File: config.mk
export PLATFORM = ihp-sg13g2
export DESIGN_NAME = fifo_wr_arb
export DESIGN_NICKNAME = d
export VERILOG_FILES = /design/src/rtl/fifo_wr_arb_pkg.sv /design/src/rtl/fifo_wr_arb_rr_pick.sv /design/src/rtl/fifo_wr_arb.sv
export SDC_FILE = /design/constraint.sdc
export NUM_CORES = 1
export LEC_CHECK = 0
export BUFFER_PORTS_ARGS = -buffer_cell sg13g2_buf_2
export CORE_MARGIN = 30
export CORE_UTILIZATION = 46
export DETAILED_ROUTE_END_ITERATION = 10
export PLACE_DENSITY = 0.9
export SETUP_SLACK_MARGIN = 0.5
export SLEW_MARGIN = 20
export SYNTH_ARGS = -nofsm -noshare
export SYNTH_HDL_FRONTEND = slang
export SYNTH_SLANG_ARGS = --single-unit
File: constraint.sdc
create_clock -name w_clk -period 1.5 [get_ports w_clk]
set_clock_uncertainty 0.05 [all_clocks]
set_input_delay 0.075 -clock w_clk [delete_from_list [all_inputs] [get_ports w_clk]]
set_output_delay 0.075 -clock w_clk [all_outputs]
set_load 0.02 [all_outputs]
File: src/rtl/fifo_wr_arb_pkg.sv
// fifo_wr_arb_pkg: shared types and helpers for the FIFO write-port arbiter.
//   arb_state_t : arbiter FSM state (StIdle, StGrant)
//   StatsW      : width of each optional statistics counter
//   idx_width() : bits needed to index n requesters (at least 1)
package fifo_wr_arb_pkg;

  typedef enum logic [0:0] {
    StIdle  = 1'b0,
    StGrant = 1'b1
  } arb_state_t;

  localparam int unsigned StatsW = 16;

  function automatic int unsigned idx_width(input int unsigned n);
    return (n > 1) ? $clog2(n) : 1;
  endfunction

endpackage

File: src/rtl/fifo_wr_arb_rr_pick.sv
// fifo_wr_arb_rr_pick: combinational round-robin picker.
// Finds the first set bit of req at or after ptr, scanning upward modulo NUM_REQ.
//   req   : request vector
//   ptr   : index where the scan starts (highest priority)
//   found : any request bit set
//   idx   : picked index (0 when nothing is found)
module fifo_wr_arb_rr_pick
  import fifo_wr_arb_pkg::*;
#(
  parameter int unsigned NUM_REQ = 4,
  parameter int unsigned IdxW    = idx_width(NUM_REQ)
) (
  input  logic [NUM_REQ-1:0] req,
  input  logic [IdxW-1:0]    ptr,
  output logic               found,
  output logic [IdxW-1:0]    idx
);

  logic [IdxW-1:0] cand;

  always_comb begin
    found = 1'b0;
    idx   = '0;
    cand  = '0;
    for (int unsigned i = 0; i < NUM_REQ; i++) begin
      cand = IdxW'((32'(ptr) + i) % NUM_REQ);
      if (!found && req[cand]) begin
        found = 1'b1;
        idx   = cand;
      end
    end
  end

endmodule

File: src/rtl/fifo_wr_arb.sv
// fifo_wr_arb: burst-limited round-robin arbiter sharing one FIFO write port
// among NUM_REQ producers in the w_clk domain.
//   w_clk, rst_n          : clock, asynchronous active-low reset
//   req_valid/req_data    : per-requester word offer (requester i at [i*DATA_W +: DATA_W])
//   req_ready             : requester's word accepted this cycle
//   grant                 : registered one-hot owner, 0 when idle
//   w_full                : FIFO full flag
//   w_en/w_data           : FIFO write port
//   busy                  : arbiter is in the grant state
// Optional build macro FIFO_WR_ARB_STATS_EN adds:
//   beat_total            : per-requester accepted-beat counters (wrapping)
//   stall_cnt             : grant cycles stalled by w_full (saturating)
module fifo_wr_arb
  import fifo_wr_arb_pkg::*;
#(
  parameter int unsigned NUM_REQ   = 4,
  parameter int unsigned DATA_W    = 8,
  parameter int unsigned BURST_MAX = 16
) (
  input  logic                        w_clk,
  input  logic                        rst_n,
  input  logic [NUM_REQ-1:0]          req_valid,
  input  logic [NUM_REQ*DATA_W-1:0]   req_data,
  output logic [NUM_REQ-1:0]          req_ready,
  output logic [NUM_REQ-1:0]          grant,
  input  logic                        w_full,
  output logic                        w_en,
  output logic [DATA_W-1:0]           w_data,
  output logic                        busy
`ifdef FIFO_WR_ARB_STATS_EN
  ,
  output logic [NUM_REQ*StatsW-1:0]   beat_total,
  output logic [StatsW-1:0]           stall_cnt
`endif
);

  localparam int unsigned IdxW = idx_width(NUM_REQ);
  localparam int unsigned CntW = $clog2(BURST_MAX + 1);
  localparam logic [CntW-1:0] BurstLast = CntW'(BURST_MAX - 1);

  arb_state_t          state_q, state_d;
  logic [IdxW-1:0]     owner_q, owner_d;
  logic [IdxW-1:0]     rr_ptr_q, rr_ptr_d;
  logic [CntW-1:0]     beat_cnt_q, beat_cnt_d;
  logic [NUM_REQ-1:0]  grant_q, grant_d;

  logic                pick_found;
  logic [IdxW-1:0]     pick_idx;
  logic                in_grant;
  logic                owner_valid;
  logic [NUM_REQ-1:0]  owner_oh;
  logic [IdxW-1:0]     next_ptr;

  fifo_wr_arb_rr_pick #(
    .NUM_REQ (NUM_REQ),
    .IdxW    (IdxW)
  ) u_rr_pick (
    .req   (req_valid),
    .ptr   (rr_ptr_q),
    .found (pick_found),
    .idx   (pick_idx)
  );

  // Write path is purely combinational so a rising w_full blocks the beat in
  // the same cycle.
  always_comb begin
    in_grant    = (state_q == StGrant);
    owner_valid = req_valid[owner_q];
    owner_oh    = NUM_REQ'(1) << owner_q;
    w_en        = in_grant & owner_valid & ~w_full;
    req_ready   = w_en ? owner_oh : '0;
    // Muxed even when idle or stalled; consumers qualify with w_en.
    w_data      = DATA_W'(req_data >> (32'(owner_q) * DATA_W));
    next_ptr    = (owner_q == IdxW'(NUM_REQ - 1)) ? '0 : owner_q + 1'b1;
  end

  always_comb begin
    state_d    = state_q;
    owner_d    = owner_q;
    rr_ptr_d   = rr_ptr_q;
    beat_cnt_d = beat_cnt_q;
    grant_d    = grant_q;
    case (state_q)
      StIdle: begin
        if (pick_found) begin
          state_d           = StGrant;
          owner_d           = pick_idx;
          grant_d           = '0;
          grant_d[pick_idx] = 1'b1;
          beat_cnt_d        = '0;
        end
      end
      StGrant: begin
        // Release when the owner withdraws or its final burst beat goes out.
        // A w_full stall with the owner still valid holds everything.
        if (!owner_valid || (w_en && (beat_cnt_q == BurstLast))) begin
          state_d    = StIdle;
          grant_d    = '0;
          rr_ptr_d   = next_ptr;
          beat_cnt_d = '0;
        end else if (w_en) begin
          beat_cnt_d = beat_cnt_q + 1'b1;
        end
      end
      default: state_d = StIdle;
    endcase
  end

  always_ff @(posedge w_clk or negedge rst_n) begin
    if (!rst_n) begin
      state_q    <= StIdle;
      owner_q    <= '0;
      rr_ptr_q   <= '0;
      beat_cnt_q <= '0;
      grant_q    <= '0;
    end else begin
      state_q    <= state_d;
      owner_q    <= owner_d;
      rr_ptr_q   <= rr_ptr_d;
      beat_cnt_q <= beat_cnt_d;
      grant_q    <= grant_d;
    end
  end

  assign grant = grant_q;
  assign busy  = in_grant;

`ifdef FIFO_WR_ARB_STATS_EN
  logic [NUM_REQ*StatsW-1:0] beat_total_q, beat_total_d;
  logic [StatsW-1:0]         stall_cnt_q, stall_cnt_d;

  for (genvar g = 0; g < NUM_REQ; g++) begin : g_beat
    assign beat_total_d[g*StatsW +: StatsW] =
        beat_total_q[g*StatsW +: StatsW] + StatsW'(req_ready[g]);
  end

  always_comb begin
    stall_cnt_d = stall_cnt_q;
    if (in_grant && owner_valid && w_full && (stall_cnt_q != '1)) begin
      stall_cnt_d = stall_cnt_q + 1'b1;
    end
  end

  always_ff @(posedge w_clk or negedge rst_n) begin
    if (!rst_n) begin
      beat_total_q <= '0;
      stall_cnt_q  <= '0;
    end else begin
      beat_total_q <= beat_total_d;
      stall_cnt_q  <= stall_cnt_d;
    end
  end

  assign beat_total = beat_total_q;
  assign stall_cnt  = stall_cnt_q;
`endif

endmodule

# Yosys cells after proc, flatten, opt, wreduce, memory -nomap -nowiden
# Cells that the tools add are included.
[classes]
eq_ne = 5
muxes = 32
shifts = 2
bitwise_logic = 4
n_addsub = 5
magnitude_cmp = 7
n_reduce_logical = 14
[op_table]
columns = ["cell", "n"]
rows = [
  ["$shr 32x5->8", 1],
  ["$lt 2x3->1 const B", 6],
  ["$mux 5", 3],
  ["$mux 1", 12],
  ["$mux 4", 3],
  ["$bmux 1 s2", 5],
  ["$mux 2", 5],
  ["$pmux 5 s2", 1],
  ["$pmux 4 s2", 1],
  ["$reduce_and 2->1", 4],
  ["$add 5x1->5 const B", 1],
  ["$eq 5x4->1 const B", 1],
  ["$logic_and 1x1->1", 5],
  ["$add 2x1->2 const B", 2],
  ["$add 2x2->2 const B", 2],
  ["$logic_not 1->1", 4],
  ["$shl 1x2->4 const A", 1],
  ["$ne 3x2->1 const B", 1],
  ["$and 1x1->1", 2],
  ["$demux 1 s2", 1],
  ["$eq 2x2->1 const B", 1],
  ["$ge 2x1->1 const B", 1],
  ["$ne 2x1->1 const B", 1],
  ["$ne 2x2->1 const B", 1],
  ["3 further kinds", 4],
]
[word_totals]
reg_bits = 14
output_inout_bits = 18

# Depth between registers and ports, before layout
# Gate-level depths: netlist of the first run.
[logic_depth]
ltp_word = 18
mapped_depth = 7

# By module
# Synthesis of the first run repeated with hierarchy kept, for this count alone.
[unflattened]
cells_unflattened = 109
area_unflattened_um2 = 1879.7
[by_module_without_submodules]
columns = ["mod", "instances", "seq_area_each_um2", "cells_each", "area_per_inst_um2"]
rows = [
  ["fifo_wr_arb", 1, 685.8, 95, 1743.6],
  ["fifo_wr_arb_rr_pick", 1, 0.0, 14, 136.1],
]

# Worst setup path after synthesis of the first run
# Ideal clock, no wire load.
[synth_path]
path_type = "reg-to-reg"
from = "register state_q, in the netlist busy"
to = "register grant_q[2], in the netlist grant[2]"
required_ps = 1321
arrival_time_ps = 873
setup_time_ps = 129
setup_slack_ps = 449
stages_incl_launch_ff = 7
path_cell_list = "dfrbpq_1 nor2b_1 a22oi_1 buf_4 o21ai_1 nand2_1 o21ai_1"
[synth_via]
elab_chain_len = 6
elab_cells_between_ends = 9
[synth_lines]
columns = ["element", "line", "text"]
rows = [
  ["from (decl)", "fifo_wr_arb.sv:41", "arb_state_t state_q, state_d;"],
  ["from (signal assigned)", "fifo_wr_arb.sv:111", "state_q <= StIdle;"],
  ["from (signal assigned)", "fifo_wr_arb.sv:117", "state_q <= state_d;"],
  ["$and 1x1->1 (2 in series)", "fifo_wr_arb.sv:70", "w_en = in_grant & owner_valid & ~w_full;"],
  ["$logic_and 1x1->1", "fifo_wr_arb.sv:96", "if (!owner_valid || (w_en && (beat_cnt_q == BurstLast))) begin"],
  ["$logic_or 1x1->1", "fifo_wr_arb.sv:96", ""],
  ["$ne 2x1->1 (no source line)", "n/a", ""],
  ["$reduce_and 2->1 (no source line)", "n/a", ""],
  ["to (signal assigned)", "fifo_wr_arb.sv:121", "grant_q <= grant_d;"],
  ["to (decl)", "fifo_wr_arb.sv:45", "logic [NUM_REQ-1:0] grant_q, grant_d;"],
]
# Parallel ways exist; a longest one is shown, timed or not.
# A chain may end at the register's enable or synchronous reset.

# Worst setup path after layout of the first run
[layout_path]
from = "register state_q, in the netlist busy"
to = "register grant_q[1], in the netlist grant[1]"
# Same word-level chain as after synthesis.

==> key figures, run 1 <==
Logic synthesis
  – Multiplexer area fraction after synthesis: 0.2238
  – Synth Flop Type: dfrbpq_1
  – Synth Warn #: 1
  – Yosys reg bits: 14
  – Most frequent cells after synthesis: 14 x dfrbpq_1, 13 x o21ai_1, 11 x nand2_1
  – Compound-Gate Fraction of Synth Area: 0.1129
  – Avg Cell Area, Syn: 16.99 um2
  – Combinational family with the most area after synthesis: multiplexers
  – Xor and xnor area share after synthesis: 0.02442
  – Synth area leader: dfrbpq_1
  – Largest cells by area after synthesis: dfrbpq_1 38%, mux4_1 17%, o21ai_1 6.6%
  – Synth Cell Area: 1784 um2
  – Synthesized instance count: 105
  – Post-Syn Nets: 144
  – Top cell type's share of synthesized area: 0.3845
  – Post-synthesis cell type count: 26
  – Simple logic cell fraction of the synthesized area: 0.1963
  – Register area share after synthesis: 0.3845
  – Most frequent cell after synthesis: dfrbpq_1

Clocking
  – CTS clock-pin slew for the worst setup and hold paths: 0.09 ns
  – TritonCTS buffer count: 3
  – Clk Latency, worst-skew pair: 0.18 ns
  – H-tree lvl count: 1
  – Clk sink count: 14
  – CTS max path bufs: 2
  – CTS Root Cell: buf_2
  – CTS tree: built

Power and ir drop
  – Power Total: 0.002276 W
  – Switching part of the total: 0.3621
  – Psw: 0.0008241 W
  – Clock Power Share: 0.058
  – Max VDD drop: 5.160 mV
  – Seq pwr share: 0.347
  – PD cells: 844.1 nW/um2
  – Lkg Pwr: 91.65 nW
  – Logic pwr share: 0.595
  – Internal power: 0.001452 W

GRT
  – Vias in the first global route: 1076
  – All-Layer GR Usage: 0.05947
  – GRT overflow: 0
  – Largest net degree at the start of global routing: 9
  – First-pass GRT wire length: 9.072 mm
  – Initial antenna violation count: 0

Setup path
  – Crit Path Class: reg2reg
  – Crit path DAT: 1.15 ns
  – Critical path origin: busy
  – Crit path launch type: flop
  – Crit end category: flop
  – Worst r2r src: busy
  – Worst-path maximum fanout: 6
  – WP data required: 1.50 ns

Final layout
  – Non-filler cells, final: 184
  – Share of layout cells above drive strength 1: 0.5435
  – Fill cell count: 155
  – FF+latch area: 694.9 um2
  – ANT cells: 0
  – Fin area: 2696 um2
  – Footprint of the multi-input gates: 1094 um2
  – Final net count: 224
  – Syn-to-layout area delta: 51.17%

Drt
  – Average wire per standard cell: 37.74 um
  – DRC viols: 0
  – Via count: 1227
  – Iter 0 DRT Violations: 134
  – Wire length on Metal3: 2.362 mm
  – Wire length on Metal4: 718 um
  – Via-per-instance ratio: 6.668
  – Drt first pass iters: 4
  – WL final: 6.945 mm
  – ANT nets after route: 0
  – Metal2 wire length: 3.859 mm

Floorplanning
  – DIE WIDTH: 122.3 um
  – Core area: 3745 um2
  – Die height: 122.3 um
  – IO Pins: 57
  – Die area: 14950 um2
  – Rows: 16
  – Initial core utilization: 0.4763
  – Tap cells: 0

Timing
  – RSZ-0062 raised after global routing: true
  – Max Slew Vio Count: 0
  – Final Hold Viols: 0
  – Final period utilization: 0.7621
  – Max-fanout violation count: 0
  – Fmax: 874.7 MHz
  – TNS Setup: 0 ns
  – PnR worst setup slack: 0.3568 ns
  – Setup-failing EPs final: 0
  – Tightest Pin Transition: 0.2468 ns
  – Crit path time final: 1.143 ns
  – Relative slew margins: 0.9016

Placement
  – Detail Placement HPWL: 4.784 mm
  – DP Area: 2272 um2
  – Gpl congestion: 0.5561
  – DP Cell Count: 161
  – Worst slack at placement: 0.2142 ns
  – Port Buffers: 56

Outcome
  – Status: complete, no violations

Worst hold path
  – Tightest Hold Check Type: in2async

Job
  – Max Cap Violations: 0
sequential cells by signal, summed over array words and instances, names as in the netlist:
signal and count:
beat_cnt_q 5, owner_q 2, rr_ptr_q 2, busy 1, grant 4
worst max-delay path, cell delays in order (launching register included):
cell and delay [ns]:
dfrbpq_2 0.24, nor2b_2 0.15, a22oi_1 0.09, buf_2 0.13, o21ai_1 0.11, buf_4 0.14
nand2_2 0.05, o21ai_1 0.05
layout make-up:
type                       instances  area share
clock buffer                       4     0.01279
inverter                           9     0.01884
multi-input combinational         78      0.4058
sequential                        14      0.2577
timing repair buffer              79      0.3048
power groups by stage:
stage               sequential [W]  clock (W)  combinational [W]
finish                    0.000789   0.000132            0.00135
global route              0.000798   0.000145            0.00142
CTS                       0.000773   0.000126            0.00114
detailed placement        0.000784          0           0.000970
global placement          0.000767          0           0.000941
floorplan                 0.000774          0           0.000709
per-layer routing:
metal / part of all wire / GRT usage / vias to the layer above
Metal4: 0.10 / 0.005799 / 2
Metal2: 0.56 / 0.1788 / 584
Metal5: 0.00058 / 0 / -
Metal1: - / - / 550
Metal3: 0.34 / 0.06775 / 91
metrics by stage:
stage | hold WS, ns | utilization
final | 0.08950 | 0.7200
after global routing | 0.08530 | 0.7200
after CTS | 0.08244 | 0.6676
after detailed placement | 0.2253 | 0.6066
after global placement | 0.2120 | 0.6066
after floorplan | 0.1220 | -
cell families (layout without fill, tap and decap cells):
family	after synthesis	after routing
AOI/OAI and AO/OA	21	21
muxes	13	13
DFF	14	14
xor gates and xnor gates	3	3
and+or+nand+nor	41	41
buffers and inverters	13	92
placed cells by master, fill, tap and decap left out, types with 2 or more instances in the layout:
cell type and n:
nand3_1 2, o21ai_1 13, nor3_2 2, mux2_1 3, buf_8 8, nand2_1 3, nor2_2 7, and2_1 5
nor3_1 2, mux4_1 8, buf_4 2, nand2b_1 3, dfrbpq_2 5, buf_2 60, mux2_2 2, nand2_2 8
nor2_1 3, a21oi_1 4, buf_1 13, dfrbpq_1 9, inv_1 8, xnor2_1 2, nor4_2 3
final timing paths:
path | endpoint | slack (ns) | cells after the start
worst max-delay path | grant[1] | 0.36 | 7
worst min-delay path | beat_cnt_q[0] | 0.09 | 1
worst max register to register | grant[1] | 0.36 | 7
worst min register to register | beat_cnt_q[4] | 0.25 | 2
max in group asynchronous | rr_ptr_q[0] | 1.01 | 2
min in group w_clk | beat_cnt_q[0] | 0.14 | 3
repair_timing:
item	CTS	global route
hold buffers	0	0
pin swaps	9	9
resized for setup	19	24
endpoints found under the setup margin	24	27
setup buffers	12	7
Power figures use the tool's default switching activity.
==> run 2: changes to the inputs <==
--- a/config.mk
+++ b/config.mk
@@ -5,11 +5,12 @@
 export SDC_FILE = /design/constraint.sdc
 export NUM_CORES = 1
 export LEC_CHECK = 0
+export ABC_AREA = 1
 export BUFFER_PORTS_ARGS = -buffer_cell sg13g2_buf_2
 export CORE_MARGIN = 30
-export CORE_UTILIZATION = 46
+export CORE_UTILIZATION = 44
 export DETAILED_ROUTE_END_ITERATION = 10
-export PLACE_DENSITY = 0.9
+export PLACE_DENSITY = 0.88
 export SETUP_SLACK_MARGIN = 0.5
 export SLEW_MARGIN = 20
 export SYNTH_ARGS = -nofsm -noshare
==> constraint.sdc (replaced) <==
create_clock -name w_clk -period 0.94 [get_ports w_clk]
set_clock_uncertainty 0.05 [all_clocks]
set_input_delay 0.047 -clock w_clk [delete_from_list [all_inputs] [get_ports w_clk]]
set_output_delay 0.047 -clock w_clk [all_outputs]
set_load 0.02 [all_outputs]
==> run 2 against run 1 <==
  * The run now ends with setup timing unresolved
  * Final cell count up 65%
  * Synthesized area up 13%
  * Sequential power up 55%
  * Flip-flop and latch count unchanged
  * Maximum frequency down 17%
  * Clock power up 71%
  * Utilization up 9.6 points
  * Register-to-register slack worse by 0.80 ns
  * Largest power group unchanged
==> key figures, run 2 <==
Setup path
  – Crit path launch type: flop
  – Top cell family by delay on the critical path: simple AND/OR/NAND/NOR gates
  – R2r setup slk: -0.44 ns (-0.80 ns)
  – Crit path buf inv count: 3 (+1)
  – WP data required: 0.96 ns (-0.54 ns)
  – Crit Path Class: reg2reg
  – R2r worst-path depth: 11 (+4)
  – Worst r2r src: owner_q[1]
  – Worst-path maximum fanout: 7 (+1)
  – CP max stage cell: dfrbpq_2
  – Crit path DAT: 1.40 ns (+0.25 ns)
  – Worst-path cell chain: inv_2 -> nand3_1 -> nand2_1 -> nor2_2 -> nor2_2 -> buf_1 -> o21ai_1 -> nand2b_2 -> buf_2 -> nand2_2 -> nor2b_1
  – Top cell by count, worst path: nor2_2
  – Crit end category: flop
  – Worst r2r dst: beat_cnt_q[2]
  – Crit path depth: 11 (+4)
  – Critical Path Max Stage Delay: 0.25 ns (about the same)

GRT
  – All-Layer GR Usage: 0.06229 (+0.002820)
  – GRT overflow: 0 (unchanged)
  – Largest net degree at the start of global routing: 9 (unchanged)
  – Vias in the first global route: 1518 (+41%)
  – Initial antenna violation count: 0 (unchanged)
  – First-pass GRT wire length: 10.84 mm (+20%)

Clocking
  – CTS tree: built
  – CTS Hold Bufs: 0 (unchanged)
  – TritonCTS buffer count: 3 (unchanged)
  – CTS clock-pin slew for the worst setup and hold paths: 0.10 ns (about the same)
  – Clk sink count: 14 (unchanged)
  – Clk Latency, worst-skew pair: 0.20 ns (+0.02 ns)
  – CTS max path bufs: 2 (unchanged)
  – CTS Root Cell: buf_2
  – H-tree lvl count: 1 (unchanged)

Outcome
  – Status: finished, violations left
  – Violated checks: setup timing

Final layout
  – Syn-to-layout area delta: 74.39%
  – Max reg flops: 5 (unchanged)
  – Final net count: 343 (+53%)
  – Reg with most FFs: beat_cnt_q
  – Share of layout cells above drive strength 1: 0.4851 (-0.05833)
  – Non-filler cells, final: 303 (+65%)
  – Fin area: 3522 um2 (+31%)
  – ANT cells: 0 (unchanged)
  – Commonest non-fill, non-tap cells in the layout: 59 x buf_2, 50 x buf_1, 32 x nand2_2
  – Leading cell type in the layout, fill and taps excluded: buf_2

Floorplanning
  – IO Pins: 57 (unchanged)
  – Die height: 127.7 um (+4.5%)
  – Rows: 17 (+1)
  – Tap cells: 0 (unchanged)
  – Core area: 4318 um2 (+15%)
  – Die area: 16320 um2 (+9.2%)
  – Initial core utilization: 0.4676 (-0.008613)
  – DIE WIDTH: 127.7 um (+4.5%)

Worst hold path
  – Tightest Hold Check Type: in2async

Timing
  – Tightest Pin Transition: 0.1870 ns (-0.05980 ns)
  – Final Hold Viols: 0 (unchanged)
  – Max-fanout violation count: 0 (unchanged)
  – Crit path time final: 1.380 ns (+0.2363 ns)
  – Fmax: 724.9 MHz (-17%)
  – Max Slew Vio Count: 0 (unchanged)
  – Relative slew margins: 0.9254 (+0.02385)
  – PnR worst setup slack: -0.4396 ns (-0.7963 ns)
  – Setup-failing EPs final: 27 (+27)
  – TNS Setup: -9.537 ns (-9.537 ns)
  – RSZ-0062 raised after global routing: true
  – Final period utilization: 1.468 (+0.7055)

Logic synthesis
  – Top cell type's share of synthesized area: 0.3397 (-0.04483)
  – Avg Cell Area, Syn: 11.35 um2 (-33%)
  – Synthesized instance count: 178 (+70%)
  – Synth Cell Area: 2019 um2 (+13%)
  – Most frequent cells after synthesis: 61 x nand2_1, 23 x inv_1, 20 x nor2_1
  – Synth Warn #: 1 (unchanged)
  – Synth Flop Type: dfrbpq_1
  – Register area share after synthesis: 0.3397 (-0.04483)
  – Most frequent cell after synthesis: nand2_1
  – Synth area leader: dfrbpq_1
  – Post-Syn Nets: 217 (+51%)
  – Largest cells by area after synthesis: dfrbpq_1 34%, nand2_1 22%, a22oi_1 7.5%
  – Yosys reg bits: 14 (unchanged)
  – Post-synthesis cell type count: 24 (-7.7%)

Drt
  – Max Used Layer: Metal4
  – Wire length on Metal4: 1.396 mm (+94%)
  – Via-per-instance ratio: 6.155 (-7.7%)
  – Wire length on Metal3: 2.743 mm (+16%)
  – Metal2 wire length: 4.608 mm (+19%)
  – WL final: 8.748 mm (+26%)
  – DRC viols: 0 (unchanged)
  – Average wire per standard cell: 28.87 um (-24%)
  – Drt first pass iters: 4 (unchanged)
  – ANT nets after route: 0 (unchanged)
  – Via count: 1865 (+52%)
  – Iter 0 DRT Violations: 153 (+14%)

Placement
  – DP Cell Count: 270 (+68%)
  – Port Buffers: 56 (unchanged)
  – Gpl congestion: 0.4962 (-11%)
  – DP Area: 2883 um2 (+27%)
  – Detail Placement HPWL: 5.001 mm (+4.5%)

Job
  – Max Cap Violations: 0 (unchanged)

Power and ir drop
  – Power Total: 0.005033 W (+120%)
  – Lkg Pwr: 88.93 nW (-3.0%)
  – PD cells: 1429 nW/um2 (+69%)
  – Max VDD drop: 15.39 mV (+200%)
[run 2: report_power, final]
group | switching [W] | total (W) | internal [W]
clock | 0.000149 | 0.000226 | 0.0000769
combinational | 0.00195 | 0.00358 | 0.00163
sequential | 0.000143 | 0.00122 | 0.00108
total | 0.00225 | 0.00503 | 0.00279
[run 2: routing by layer]
| metal | up-vias | GRT usage |
|---|---|---|
| Metal1 | 830 | - |
| Metal2 | 857 | 0.1930 |
| Metal3 | 178 | 0.06680 |
| Metal4 | 0 | 0.005153 |
| Metal5 | - | 0 |
[run 2: metrics by stage]
stage / worst slack, ns / hold WS [ns] / util
after global placement: -0.1864 / 0.2129 / 0.6676
after global routing: -0.4894 / 0.01831 / 0.8155
after floorplan: -0.09137 / 0.09401 / -
after detailed placement: -0.2341 / 0.2163 / 0.6676
after CTS: -0.2212 / 0.03798 / 0.7592
final: -0.4396 / 0.01768 / 0.8155
[run 2: how the worst max path moves through the flow]
stage / from / endpoint / slack [ns]
2_1_floorplan: owner_q[0] / rr_ptr_q[1] / -0.09
3_3_place_gp: beat_cnt_q[2] / grant[0] / -0.19
3_5_place_dp: rr_ptr_q[0] / grant[1] / -0.23
4_1_cts: owner_q[0] / req_ready[0] / -0.22
5_1_grt: owner_q[1] / rr_ptr_q[1] / -0.49
6_report: owner_q[1] / beat_cnt_q[2] / -0.44
[run 2: final cells by class]
cell class	count	area, um2
multi-input combinational	136	1330
sequential	14	698.5
inverter	26	170.6
clock buffer	4	34.47
timing repair buffer	123	1288
fill	158	796.5
[run 2: kinds of logic (layout without fill, tap and decap cells)]
logic type,after synthesis,in the layout,share of synthesized area
buffers and inverters,28,153,0.08987
AND/OR/NAND/NOR,110,110,0.4332
flip-flops,14,14,0.3397
AO/OA/AOI/OAI,24,24,0.1229
XOR/XNOR,2,2,0.01438
[run 2: timing repair]
| action | in CTS | in global routing |
|---|---|---|
| setup endpoints to repair | 32 | 32 |
| gates resized for setup | 39 | 33 |
| pin swaps | 22 | 18 |
| setup buffers | 21 | 8 |
| hold endpoints to repair | 0 | 0 |
==> run 3: changes to the inputs <==
--- a/config.mk
+++ b/config.mk
@@ -5,12 +5,11 @@
 export SDC_FILE = /design/constraint.sdc
 export NUM_CORES = 1
 export LEC_CHECK = 0
-export ABC_AREA = 1
 export BUFFER_PORTS_ARGS = -buffer_cell sg13g2_buf_2
 export CORE_MARGIN = 30
-export CORE_UTILIZATION = 44
+export CORE_UTILIZATION = 42
 export DETAILED_ROUTE_END_ITERATION = 10
-export PLACE_DENSITY = 0.88
+export PLACE_DENSITY = 0.87
 export SETUP_SLACK_MARGIN = 0.5
 export SLEW_MARGIN = 20
 export SYNTH_ARGS = -nofsm -noshare
==> run 3 against run 2 <==
  * The flow still finishes with violations (setup timing)
  * Maximum frequency up 17%
  * Flip-flop and latch count unchanged
  * Worst hold slack better by 0.045 ns
  * Clock-buffer cell count unchanged
  * Largest power group unchanged
==> key figures, run 3 (synthesized netlist as in run 1, its figures left out) <==
Outcome
  – Status: finished, violations left
  – Violated checks: setup timing

Drt
  – ANT nets after route: 0 (unchanged)
  – DRC viols: 0 (unchanged)
  – Metal2 wire length: 3.354 mm (-27%)
  – WL final: 6.436 mm (-26%)
  – Iter 0 DRT Violations: 112 (-27%)
  – Wire length on Metal3: 2.719 mm (-0.87%)
  – Via-per-instance ratio: 5.942 (-3.5%)
  – Average wire per standard cell: 31.09 um (+7.7%)
  – Via count: 1230 (-34%)
  – Wire length on Metal4: 355 um (-75%)
  – Drt first pass iters: 4 (unchanged)

Floorplanning
  – Tap cells: 0 (unchanged)
  – Die area: 15670 um2 (-4.0%)
  – Die height: 125.2 um (-2.0%)
  – Rows: 17 (unchanged)
  – DIE WIDTH: 125.2 um (-2.0%)
  – Core area: 4164 um2 (-3.6%)
  – Initial core utilization: 0.4283 (-0.03932)
  – IO Pins: 57 (unchanged)

Placement
  – Gpl congestion: 0.6377 (+29%)
  – DP Area: 2509 um2 (-13%)
  – Detail Placement HPWL: 4.825 mm (-3.5%)
  – Port Buffers: 56 (unchanged)

Clocking
  – CTS Root Cell: buf_2
  – TritonCTS buffer count: 3 (unchanged)
  – H-tree lvl count: 1 (unchanged)
  – Clk Latency, worst-skew pair: 0.18 ns (-0.02 ns)
  – CTS max path bufs: 2 (unchanged)
  – CTS tree: built
  – Clk sink count: 14 (unchanged)
  – CTS clock-pin slew for the worst setup and hold paths: 0.08 ns (-0.02 ns)
  – CTS Hold Bufs: 0 (unchanged)

Power and ir drop
  – Max VDD drop: 18.74 mV (+22%)
  – Lkg Pwr: 107.0 nW (+20%)
  – PD cells: 1332 nW/um2 (-6.8%)

Final layout
  – Share of layout cells above drive strength 1: 0.4879 (+0.002774)
  – ANT cells: 0 (unchanged)
  – Reg with most FFs: beat_cnt_q
  – Commonest non-fill, non-tap cells in the layout: 59 x buf_2, 34 x buf_1, 13 x o21ai_1
  – Final net count: 247 (-28%)
  – Fill cell count: 175 (+11%)
  – Syn-to-layout area delta: 65.31%
  – Fin area: 2948 um2 (-16%)
  – Max reg flops: 5 (unchanged)
  – Leading cell type in the layout, fill and taps excluded: buf_2

Setup path
  – Worst-path maximum fanout: 3 (-4)
  – Top cell family by delay on the critical path: buffers and inverters
  – R2r setup slk: -0.23 ns (+0.20 ns)
  – Crit path DAT: 1.19 ns (-0.21 ns)
  – Worst r2r src: owner_q[0]
  – Worst r2r dst: beat_cnt_q[2]
  – R2r worst-path depth: 7 (-4)
  – Crit path launch type: flop
  – CP max stage cell: dfrbpq_2
  – Critical Path Max Stage Delay: 0.22 ns (-0.03 ns)
  – Worst-path cell chain: mux2_2 -> a22oi_1 -> buf_1 -> o21ai_1 -> buf_1 -> buf_2 -> and2_1
  – Critical path origin: owner_q[0]
  – Crit path buf inv count: 3 (unchanged)
  – Crit Path Class: reg2reg
  – Top cell by count, worst path: buf_1
  – WP data required: 0.96 ns (about the same)
  – Crit end category: flop

Worst hold path
  – Tightest Hold Check Type: in2async

GRT
  – Vias in the first global route: 1205 (-21%)
  – First-pass GRT wire length: 8.848 mm (-18%)
  – GRT overflow: 0 (unchanged)
  – Largest net degree at the start of global routing: 9 (unchanged)
  – Initial antenna violation count: 0 (unchanged)
  – All-Layer GR Usage: 0.05124 (-0.01105)

Timing
  – PnR worst setup slack: -0.2346 ns (+0.2049 ns)
  – Final Hold Viols: 0 (unchanged)
  – Relative slew margins: 0.8973 (-0.02809)
  – Tightest Pin Transition: 0.2574 ns (+0.07043 ns)
  – Max Slew Vio Count: 0 (unchanged)
  – Setup-failing EPs final: 25 (-7.4%)
  – Fmax: 851.3 MHz (+17%)
  – RSZ-0062 raised after global routing: true
  – Worst Hold Slack: 0.06223 ns (+0.04455 ns)
  – Final period utilization: 1.250 (-0.2180)
  – Max-fanout violation count: 0 (unchanged)
  – Crit path time final: 1.175 ns (-0.2049 ns)

Job
  – Max Cap Violations: 0 (unchanged)
-- run 3: changes by cell type in the layout (fill, tap and decap cells not counted), sizes merged, moves of 2 or more --
cell   previous run  this run
nand2            63        11
nor4              0         3
mux4              0         8
nor2             25        10
a22oi            14         1
inv              26         9
nor2b             4         2
nand3             9         2
o21ai             5        13
and2              1         5
buf             127       106
mux2              0         5
-- run 3: power by group --
part / total (W) / internal [W] / switching [W]
Sequential: 0.00125 / 0.00111 / 0.000136
Clock: 0.000192 / 0.0000760 / 0.000116
Combinational: 0.00249 / 0.00142 / 0.00107
Total: 0.00393 / 0.00260 / 0.00132
-- run 3: worst max-delay path by stage --
| stage | cells after the start | to |
|---|---|---|
| finish | 7 | beat_cnt_q[2] |
| global route | 7 | grant[3] |
| CTS | 7 | beat_cnt_q[2] |
| detailed placement | 6 | grant[2] |
| global placement | 5 | beat_cnt_q[3] |
| floorplan | 7 | beat_cnt_q[1] |
-- run 3: area by class of cell --
cell class                 count  area, um2  area share
clock buffer                   4      34.47     0.01169
multi-input combinational     78       1078      0.3655
timing repair buffer         102       1089      0.3692
sequential                    14      696.7      0.2363
inverter                       9      50.80     0.01723
-- run 3: routing by layer --
layer   track usage  part of all wire  vias to the layer above
Metal2       0.1328              0.52                      565
Metal1            -                 -                      595
Metal4            0             0.055                        2
Metal5            0            0.0011                        -
Metal3      0.07846              0.42                       68
-- run 3: through the flow --
stage                     std cells  utilization  power (W)  setup TNS (ns)  setup WS [ns]
after floorplan                 105            -   0.002422         -0.6916        -0.1100
after global placement          188       0.6026   0.002900          -1.208        -0.1144
after detailed placement        188       0.6026   0.002975          -2.233        -0.1726
after CTS                       202       0.6667   0.003554          -2.682        -0.1606
after global routing            207       0.7081   0.004090          -5.004        -0.2830
final                           207       0.7081   0.003926          -3.859        -0.2346
-- run 3: repair_timing --
item                       CTS  global route
pin swaps                    7             4
setup endpoints to repair   32            32
setup buffers               10             5
gates resized for setup     27            15
